### config.mk
export PLATFORM = asap7
export DESIGN_NAME = vga_tty
export DESIGN_NICKNAME = d
export VERILOG_FILES = /design/src/rtl/vga_tty.sv
export SDC_FILE = /design/constraint.sdc
export NUM_CORES = 1
export LEC_CHECK = 0
export BUFFER_PORTS_ARGS = -buffer_cell BUFx2_ASAP7_75t_R
export CAP_MARGIN = 25
export CORE_MARGIN = 0.75
export CORE_UTILIZATION = 50
export CORNER = TC
export DETAILED_ROUTE_END_ITERATION = 10
export PLACE_DENSITY_LB_ADDON = 0.25
export SLEW_MARGIN = 20
export SYNTH_ARGS = -nofsm -noshare
export SYNTH_HDL_FRONTEND = slang
export SYNTH_SLANG_ARGS = --single-unit
export TNS_END_PERCENT = 5
### constraint.sdc
# times in ps, capacitances in fF
create_clock -name clock -period 260 [get_ports clock]
set_input_delay 26 -clock clock [delete_from_list [all_inputs] [get_ports clock]]
set_output_delay 26 -clock clock [all_outputs]
set_load 2 [all_outputs]
### src/rtl/vga_tty.sv
// vga_tty: converts a character byte stream into character-memory writes.
// It tracks the cursor, decodes control codes, clears the next line when the
// cursor advances to a new row, and clears the whole screen on form feed.
// Optional feature: define VGA_TTY_TAB_EN so that HT (0x09) moves the cursor
// to the next multiple of 8. Without it, HT is accepted and ignored.
module vga_tty #(
  parameter int ROWS = 30,
  parameter int COLS = 70
) (
  input  logic        clock,
  input  logic        reset,
  input  logic        in_valid,
  output logic        in_ready,
  input  logic [7:0]  in_char,
  input  logic [2:0]  fg_color,
  input  logic [2:0]  bg_color,
  output logic        sel,
  output logic        we,
  output logic [31:0] addr,
  output logic [31:0] din,
  output logic [4:0]  cur_row,
  output logic [6:0]  cur_col,
  output logic        busy
);

  typedef enum logic [1:0] {S_IDLE, S_LINE, S_SCREEN} state_t;

  localparam logic [4:0] ROW_LAST = 5'(ROWS - 1);
  localparam logic [6:0] COL_LAST = 7'(COLS - 1);
  localparam logic [7:0] COL_END  = 8'(COLS);

  state_t     state, nxt_state;
  logic [4:0] nxt_row, clr_row, nxt_clr_row, w_row, row_inc;
  logic [6:0] nxt_col, clr_col, nxt_clr_col, w_col;
  logic [7:0] col_inc, w_chr;
  logic [2:0] fg_q, bg_q, w_fg, w_bg;
  logic       clr_last, nxt_last, w_en, adv;
`ifdef VGA_TTY_TAB_EN
  logic [7:0] tab_col;
`endif

  assign col_inc = {1'b0, cur_col} + 8'd1;
  assign row_inc = (cur_row == ROW_LAST) ? 5'd0 : cur_row + 5'd1;
`ifdef VGA_TTY_TAB_EN
  assign tab_col = {1'b0, cur_col | 7'h07} + 8'd1;
`endif

  // State, cursor, clear counters and the registered write port.
  always_ff @(posedge clock or negedge reset) begin
    if (!reset) begin
      state    <= S_IDLE;
      cur_row  <= '0;
      cur_col  <= '0;
      fg_q     <= '0;
      bg_q     <= '0;
      clr_row  <= '0;
      clr_col  <= '0;
      clr_last <= 1'b0;
      sel      <= 1'b0;
      we       <= 1'b0;
      addr     <= '0;
      din      <= '0;
    end else begin
      state    <= nxt_state;
      cur_row  <= nxt_row;
      cur_col  <= nxt_col;
      fg_q     <= w_fg;
      bg_q     <= w_bg;
      clr_row  <= nxt_clr_row;
      clr_col  <= nxt_clr_col;
      clr_last <= nxt_last;
      sel      <= w_en;
      we       <= w_en;
      addr     <= w_en ? {19'b0, w_col, w_row, 1'b0} : 32'd0;
      din      <= w_en ? {18'b0, w_bg, w_fg, w_chr} : 32'd0;
    end
  end

  // Byte decode and clear sequencing; produces at most one write per cycle.
  // Clear states linger one cycle after their last write is issued so that
  // busy covers every visible clear write.
  always_comb begin
    nxt_state   = state;
    nxt_row     = cur_row;
    nxt_col     = cur_col;
    nxt_clr_row = clr_row;
    nxt_clr_col = clr_col;
    nxt_last    = clr_last;
    w_en        = 1'b0;
    w_row       = cur_row;
    w_col       = cur_col;
    w_chr       = 8'h20;
    w_fg        = fg_q;
    w_bg        = bg_q;
    adv         = 1'b0;
    case (state)
      S_IDLE: begin
        if (in_valid) begin
          w_fg = fg_color;
          w_bg = bg_color;
          if (in_char >= 8'h20 && in_char <= 8'h7E) begin
            w_en  = 1'b1;
            w_chr = in_char;
            if (col_inc == COL_END) begin
              nxt_col = '0;
              adv     = 1'b1;
            end else begin
              nxt_col = col_inc[6:0];
            end
          end else begin
            case (in_char)
              8'h0A: begin
                nxt_col = '0;
                adv     = 1'b1;
              end
              8'h0D: nxt_col = '0;
              8'h08: begin
                if (cur_col != '0) begin
                  nxt_col = cur_col - 7'd1;
                  w_en    = 1'b1;
                  w_col   = cur_col - 7'd1;
                end
              end
              8'h0C: begin
                nxt_row     = '0;
                nxt_col     = '0;
                nxt_clr_row = '0;
                nxt_clr_col = '0;
                nxt_last    = 1'b0;
                nxt_state   = S_SCREEN;
              end
`ifdef VGA_TTY_TAB_EN
              8'h09: begin
                if (tab_col >= COL_END) begin
                  nxt_col = '0;
                  adv     = 1'b1;
                end else begin
                  nxt_col = tab_col[6:0];
                end
              end
`endif
              default: ;
            endcase
          end
          if (adv) begin
            nxt_row     = row_inc;
            nxt_clr_col = '0;
            nxt_last    = 1'b0;
            nxt_state   = S_LINE;
          end
        end
      end
      S_LINE: begin
        if (clr_last) begin
          nxt_state = S_IDLE;
        end else begin
          w_en  = 1'b1;
          w_col = clr_col;
          if (clr_col == COL_LAST) nxt_last = 1'b1;
          else nxt_clr_col = clr_col + 7'd1;
        end
      end
      S_SCREEN: begin
        if (clr_last) begin
          nxt_state = S_IDLE;
        end else begin
          w_en  = 1'b1;
          w_row = clr_row;
          w_col = clr_col;
          if (clr_col == COL_LAST) begin
            nxt_clr_col = '0;
            if (clr_row == ROW_LAST) nxt_last = 1'b1;
            else nxt_clr_row = clr_row + 5'd1;
          end else begin
            nxt_clr_col = clr_col + 7'd1;
          end
        end
      end
      default: nxt_state = S_IDLE;
    endcase
  end

  // Handshake and status flags follow the state directly.
  always_comb begin
    in_ready = (state == S_IDLE);
    busy     = (state != S_IDLE);
  end

endmodule

==> results of run 1 <==
-- sequential cells by signal, indices dropped and copies added (netlist names) --
register / cells
clr_last: 1
din: 13
bg_q: 3
cur_col: 7
clr_row: 5
addr: 12
we: 1
fg_q: 3
state: 2
cur_row: 5
clr_col: 7
-- cells in the final DEF, fill, tap and decap left out, types with 3 or more instances in the layout --
cell type and count:
BUFx2 86, AO221x1 4, OAI22x1 5, BUFx3 83, OAI21x1 7, BUFx6f 9
TIELOx1 39, OA211x2 13, TIEHIx1 59, INVx1 62, NAND2x1 26, AO32x1 5
OA21x2 20, OR4x1 6, AND2x4 6, DFFASRHQNx1 59, OR3x1 14, AOI22x1 3
AND3x1 19, OR5x1 6, INVx3 3, AO21x1 23, XNOR2x2 5, NAND2x2 3
OR2x2 5, AND2x2 18, NOR2x1 13, AOI21x1 5, AND4x1 4
-- power by group through the flow --
| stage | Clock (mW) | Combinational (mW) | Sequential [mW] |
|---|---|---|---|
| finish | 0.178 | 0.606 | 0.334 |
| global route | 0.192 | 0.633 | 0.338 |
| CTS | 0.181 | 0.602 | 0.334 |
| detailed placement | 0 | 0.582 | 0.342 |
| global placement | 0 | 0.577 | 0.340 |
| floorplan | 0 | 0.424 | 0.332 |
-- cell families (layout without fill, tap and decap cells) --
group | count (synthesis) | in the layout
AND/OR/NAND/NOR | 129 | 129
XOR/XNOR | 7 | 7
other | 2 | 98
buffers and inverters | 126 | 250
flip-flops | 59 | 59
AO/OA/AOI/OAI | 94 | 94
-- routing by layer --
metal,up-vias,part of all wire,GRT usage
M1,1686,-,-
M2,2309,0.35,0.211
M3,283,0.51,0.216
M4,49,0.11,0.0359
M5,0,0.033,0.0318
M6,0,0,0
M7,-,0,0
-- path summary, 6_finish.rpt --
kind                            startpoint         end  slack, ps  depth (start not counted)
worst max-delay path            cur_col[4]  cur_row[4]        -33                          6
worst min-delay path                 reset  clr_col[1]          7                          4
worst max register to register  cur_col[4]  cur_row[4]        -33                          6
worst min register to register     bg_q[2]     bg_q[2]         66                          2
max in group asynchronous            reset     addr[2]        198                          4
min in group clock              in_char[2]      din[2]          8                          4
-- layout make-up --
| class | count | area [sq um] |
|---|---|---|
| multi-input cells | 230 | 24.7 |
| fillers | 608 | 34.3 |
| clock buffers | 11 | 1.04 |
| well taps | 76 | 2.22 |
| clock inverters | 5 | 0.423 |
| flip-flops and latches | 59 | 22.4 |
| inverters | 65 | 2.90 |
| repair buffers | 169 | 14.2 |
| tie cells | 98 | 4.29 |
-- through the flow --
step	hold WS, ps	power (mW)	instances	area, sq um	TNS [ps]
after floorplan	4.84	0.755	513	58.8	-748
final	6.51	1.12	713	72.1	-798
after global routing	0.677	1.16	713	72.1	-1137
after CTS	1.35	1.12	710	71.7	-831
after global placement	50.1	0.918	669	68.0	-1152
after detailed placement	50.1	0.924	669	68.0	-1247
-- worst max-delay path, stage by stage, from the launching register on --
cell and delay [ps]:
DFFASRHQNx1 74, NAND3x1 14, OR5x1 57, AO21x2 35
OR5x1 48, XNOR2x2 31, AND2x2 19
-- repair_timing --
item | CTS | global route
resized for setup | 12 | 3
pin swaps | 22 | 9
hold buffers | 21 | 1
endpoints found under the setup margin | 46 | 49
setup buffers | 4 | 2
endpoints found under the hold margin | 45 | 1
==> impl_results.md, run 1 <==
* CP endpoint kind: register
* Syn_area_per_cell at 0.130 sq um
* Comb power frac at 0.542
* Die W at 11.9 microns
* H-tree depth at 3
* Min Clock Period, post-route at 293 ps
* M4 WL post-DR at 118 microns
* GRT Total Usage at 0.101
* Worst-path clk slew at 32 ps
* Area leader, netlist: DFFASRHQNx1
* Clock power share at 0.160
* # rows at 38
* Leakage at 59.1 nW
* IO buf count at 57
* Post-DRT Antenna Nets at 0
* Async S/R FF share, synth at 1.00
* Post-Synthesis Cell Area at 54.3 sq um
* Pre-Repair DR Iteration Count at 3
* Die area at 142 sq um
* Compound-Gate Fraction of Synth Area at 0.199
* Vias in the first global route at 4,155
* Area growth, synth to finish at 32.6%
* Pint at 0.671 mW
* Fin util at 0.677
* DRT iter0 DRCs at 72
* Xor/xnor share of the synthesized area at 0.0209
* Setup Skew at 6.24 ps
* DRT Wirelength at 1.12 mm
* CTS Sinks at 59
* Peak supply drop at 6.61 mV
* Routed len/inst at 1.56 microns
* WP data required at 308 ps
* Simple-gate portion of the synthesized area at 0.227
* Failing checks: negative setup slack
* Final period util at 1.13
* Sw Share at 0.400
* GPL Wtd Cong at 0.583
* Warnings from Yosys at 1
* Clock tree from TritonCTS: built
* Worst skew pair latency at 64 ps
* Final setup viols at 45
* Most frequent cell after synthesis: INVx1
* First-pass GRT wire length at 1.84 mm
* ANT cells at 0
* Synthesized instance count at 417
* Type of the tightest min-delay check: primary input to async pin
* I/O pins at 97
* Fraction of layout cells with a size suffix above 1 at 0.427
* Die Y at 11.9 microns
* Unique masters post-synth at 42
* FMAX at 3410 MHz
* Max clock buf depth at 2
* Crit path DAT at 341 ps
* Final Slew Violations at 0
* Via count at 4,327
* Combinational family with the most area after synthesis: simple AND/OR/NAND/NOR gates
* Worst-Margin Slew at 118 ps
* Adder-cell share of the synthesized area at 0
* Seq cells post-synth at 59
* Psw at 0.448 mW
* Max cap viols at 0
* Final Worst Setup Slack at -33.1 ps
* Final hold vios at 0
* Root Driver: BUFx2
* Post-synth top area share at 0.412
* PD cells at 15,500 nW/um^2
* Place WS at -42.6 ps
* CP max FO at 4
* Unrepaired setup endpoints after global routing: yes
* Seq pwr share at 0.299
* Vias per cell at 6.07
* Remaining DRCs at 0
* Total CTS buffers at 9
* Post-synthesis sequential area ratio at 0.412
* Synth area leaders: DFFASRHQNx1 (41%), BUFx2 (7.4%), INVx1 (5.2%), NAND2x1 (4.5%), AO21x1 (4.0%)
* Post-synth top flop: DFFASRHQNx1
* Core area at 106 sq um
* DP HPWL at 878 microns
* WS Path Type: register to register
* Worst relative slew slack at 0.631
* Synth top cells by count: INVx1 (65), DFFASRHQNx1 (59), BUFx2 (55), NAND2x1 (28), AO21x1 (25)
* Total global routing overflow at 0
* Status: complete, but fails checks
* Initial core utilization at 0.511
* WL M2 at 393 microns
* M3 WL post-DR at 565 microns
* Layout net count at 649
* Largest net degree at the start of global routing at 32
* CP Launch Type: register
Note: power is estimated with default switching activity, not from simulation.
==> run 2, diff against run 1 <==
- ABC_AREA: default -> 1
- CORE_UTILIZATION: 50 -> 51
==> impl_results.md, run 2 <==
* Post-synth top flop: DFFASRHQNx1
* Type of the tightest min-delay check: primary input to register
* IO buf count at 57 (unchanged)
* Final Non-Filler Cells at 769 (+7.9%)
* H-tree depth at 3 (unchanged)
* Worst skew pair latency at 62 ps (-2 ps)
* Seq cells post-synth at 59 (unchanged)
* DP HPWL at 976 microns (+11%)
* Xor/xnor share of the synthesized area at 0.0325 (+0.0116)
* Status: complete, but fails checks
* Reg2Reg Capture Point: addr[1]
* Unique masters post-synth at 35 (-17%)
* Die area at 151 sq um (+5.9%)
* Largest net degree at the start of global routing at 22 (-31%)
* FMAX at 3380 MHz (-1.1%)
* Setup TNS Final at -1177 ps (-379 ps)
* Core area at 113 sq um (+6.4%)
* Remaining DRCs at 0 (unchanged)
* Most common cell after layout, fill and taps aside: INVx1
* Compound-Gate Fraction of Synth Area at 0.203 (+0.00470)
* Area growth, synth to finish at 29.2%
* Area leader, netlist: DFFASRHQNx1
* Flip-flop count of the largest register after layout at 13 (unchanged)
* CP endpoint: addr[1]
* Final setup viols at 48 (+6.7%)
* DRT iter0 DRCs at 94 (+31%)
* Placed cells at 744 (+11%)
* Commonest cells after routing, fill and taps aside: INVx1 (86), BUFx3 (74), BUFx2 (63)
* Post-Synthesis Cell Area at 59.2 sq um (+8.9%)
* Most frequent cell after synthesis: INVx1
* First-pass GRT wire length at 1.99 mm (+8.3%)
* I/O pins at 97 (unchanged)
* Unrepaired setup endpoints after global routing: yes
* CTS Sinks at 59 (unchanged)
* Die Y at 12.3 microns (+2.9%)
* CP Launch Type: register
* Critical path, cell by cell: BUFx3 > AND2x4 > AND3x4 > AND3x4 > NAND2x2 > NAND2x2 > NAND2x2 > AOI21x1 > BUFx3 > INVx4 > AND2x2
* Post-synth top area share at 0.378 (-0.0337)
* PD cells at 22,700 nW/um^2 (+46%)
* Synth area leaders: DFFASRHQNx1 (38%), AO21x1 (7.7%), NOR2x1 (7.4%), INVx1 (6.4%), BUFx2 (6.0%)
* ANT cells at 0 (unchanged)
* WS Path Type: register to register
* Top flop regs: din x13, addr x12
* R2R setup slack at -36 ps (-3 ps)
* Most used cell, CP: NAND2x2
* Adder-cell share of the synthesized area at 0 (unchanged)
* GRT Total Usage at 0.101 (-0.000424)
* Final Slew Violations at 0 (unchanged)
* Simple-gate portion of the synthesized area at 0.244 (+0.0174)
* Place WS at -35.8 ps (+6.83 ps)
* Slowest stage cell, crit path: DFFASRHQNx1
* Total global routing overflow at 0 (unchanged)
* Combinational family with the most area after synthesis: simple AND/OR/NAND/NOR gates
* Pre-Repair DR Iteration Count at 4 (+1)
* Via count at 4,583 (+5.9%)
* Max cap viols at 0 (unchanged)
* Die W at 12.3 microns (+2.9%)
* Filler cells at 614 (+0.99%)
* R2R cell count at 11 (+5)
* Leakage at 58.5 nW (-0.90%)
* Tot Pwr at 1.74 mW (+55%)
* CP endpoint kind: register
* Fraction of layout cells with a size suffix above 1 at 0.327 (-0.0999)
* GPL Wtd Cong at 0.580 (-0.48%)
* Final period util at 1.14 (+0.0122)
* Crit path DAT at 341 ps (about the same)
* Post-synthesis sequential area ratio at 0.378 (-0.0337)
* Crit Reg-Reg Startpoint: cur_col[0]
* Min Clock Period, post-route at 296 ps (+3.18 ps)
* Worst-Margin Slew at 91.4 ps (-26.7 ps)
* Failing checks: negative setup slack
* Syn_area_per_cell at 0.123 sq um (-5.8%)
* Synthesized instance count at 482 (+16%)
* Layout net count at 703 (+8.3%)
* WP data required at 305 ps (-4 ps)
* CP max FO at 5 (+1)
* Max clock buf depth at 2 (unchanged)
* Peak supply drop at 10.3 mV (+56%)
* # rows at 39 (+2.6%)
* CP peak stage delay at 66 ps (-7 ps)
* Synth top cells by count: INVx1 (87), DFFASRHQNx1 (59), AO21x1 (52), NOR2x1 (50), BUFx2 (49)
* Routed len/inst at 1.56 microns (-0.30%)
* Final hold vios at 0 (unchanged)
* Vias per cell at 5.96 (-1.8%)
* Total CTS buffers at 9 (unchanged)
* Clock tree from TritonCTS: built
* Warnings from Yosys at 1 (unchanged)
* Setup Skew at 4.35 ps (-1.89 ps)
* DRT Wirelength at 1.20 mm (+7.5%)
* Worst relative slew slack at 0.714 (+0.0835)
* Async S/R FF share, synth at 1.00 (unchanged)
* Worst-path clk slew at 22 ps (-10 ps)
* Fin util at 0.676 (-0.00168)
* Reg with most FFs: din
* Initial core utilization at 0.523 (+0.0122)
* Final Worst Setup Slack at -36.2 ps (-3.18 ps)
* Vias in the first global route at 4,432 (+6.7%)
* Critical path startpoint: cur_col[0]
* Post-DRT Antenna Nets at 0 (unchanged)
* Root Driver: BUFx4
## run 2: cell count changes in the layout (fill, tap and decap cells not counted), sizes merged, moves of 6 or more
cell,previous run,this run
AOI21,5,19
BUF,180,162
NAND2,29,42
XOR2,1,11
OA211,13,0
NOR2,14,56
INV,70,96
AO21,25,52
AND2,24,9
OR3,15,9
OAI21,7,23
## run 2: power by group
group	internal [mW]	switching [mW]
logic	0.508	0.612
registers	0.351	0.0559
clock network	0.103	0.107
## run 2: worst min path at each step
stage	from	to	slack (ps)	cells past startpoint
floorplan	reset	addr[10]	5	0
global placement	reset	clr_row[2]	46	1
detailed placement	reset	clr_row[2]	46	1
CTS	bg_color[1]	bg_q[1]	2	4
global route	in_char[0]	din[0]	2	4
finish	fg_color[1]	fg_q[1]	4	4
## run 2: worst max-delay path: cells and delay by family, from the launching register on
family	cells	cell delay, ps
AO/OA/AOI/OAI	1	16
flip-flops	1	66
buffers and inverters	3	64
AND/OR/NAND/NOR	7	130
## run 2: repair_timing
| item | CTS | global route |
|---|---|---|
| pin swaps | 2 | 8 |
| setup endpoints to repair | 49 | 50 |
| endpoints found under the hold margin | 25 | 1 |
| gates resized for setup | 15 | 2 |
| setup buffers | 0 | 0 |
| hold buffers | 8 | 1 |
## run 2: kinds of logic (layout without fill, tap and decap cells)
kind of cell / after synthesis / count (layout)
other cells: 2 / 98
buf+inv: 145 / 258
flops: 59 / 59
compound gates: 116 / 116
simple gates: 148 / 148
xor+xnor: 12 / 12
## run 2: cell type report
cell class,instances,area (sq um),share of cell area
inverter,91,4.11,0.0538
multi-input combinational,276,28.6,0.374
timing repair buffer,151,13.1,0.171
tie,98,4.29,0.0561
sequential,59,22.4,0.292
clock buffer,11,1.33,0.0173
clock inverter,5,0.408,0.00534
tap,78,2.27,0.0297
## run 2: through the flow
step / cell area, sq um / hold WS [ps]
final: 76.5 / 3.74
after global routing: 76.5 / 1.62
after CTS: 76.4 / 2.42
after detailed placement: 73.6 / 46.3
after global placement: 73.6 / 46.3
after floorplan: 63.4 / 4.84
## run 2: metal layers
metal | GRT usage | vias up | routed length [microns]
M1 | - | 1784 | -
M2 | 0.233 | 2458 | 436
M3 | 0.202 | 284 | 585
M4 | 0.0303 | 57 | 131
M5 | 0.0298 | 0 | 46
M6 | 0 | 0 | 0
M7 | 0 | - | 0
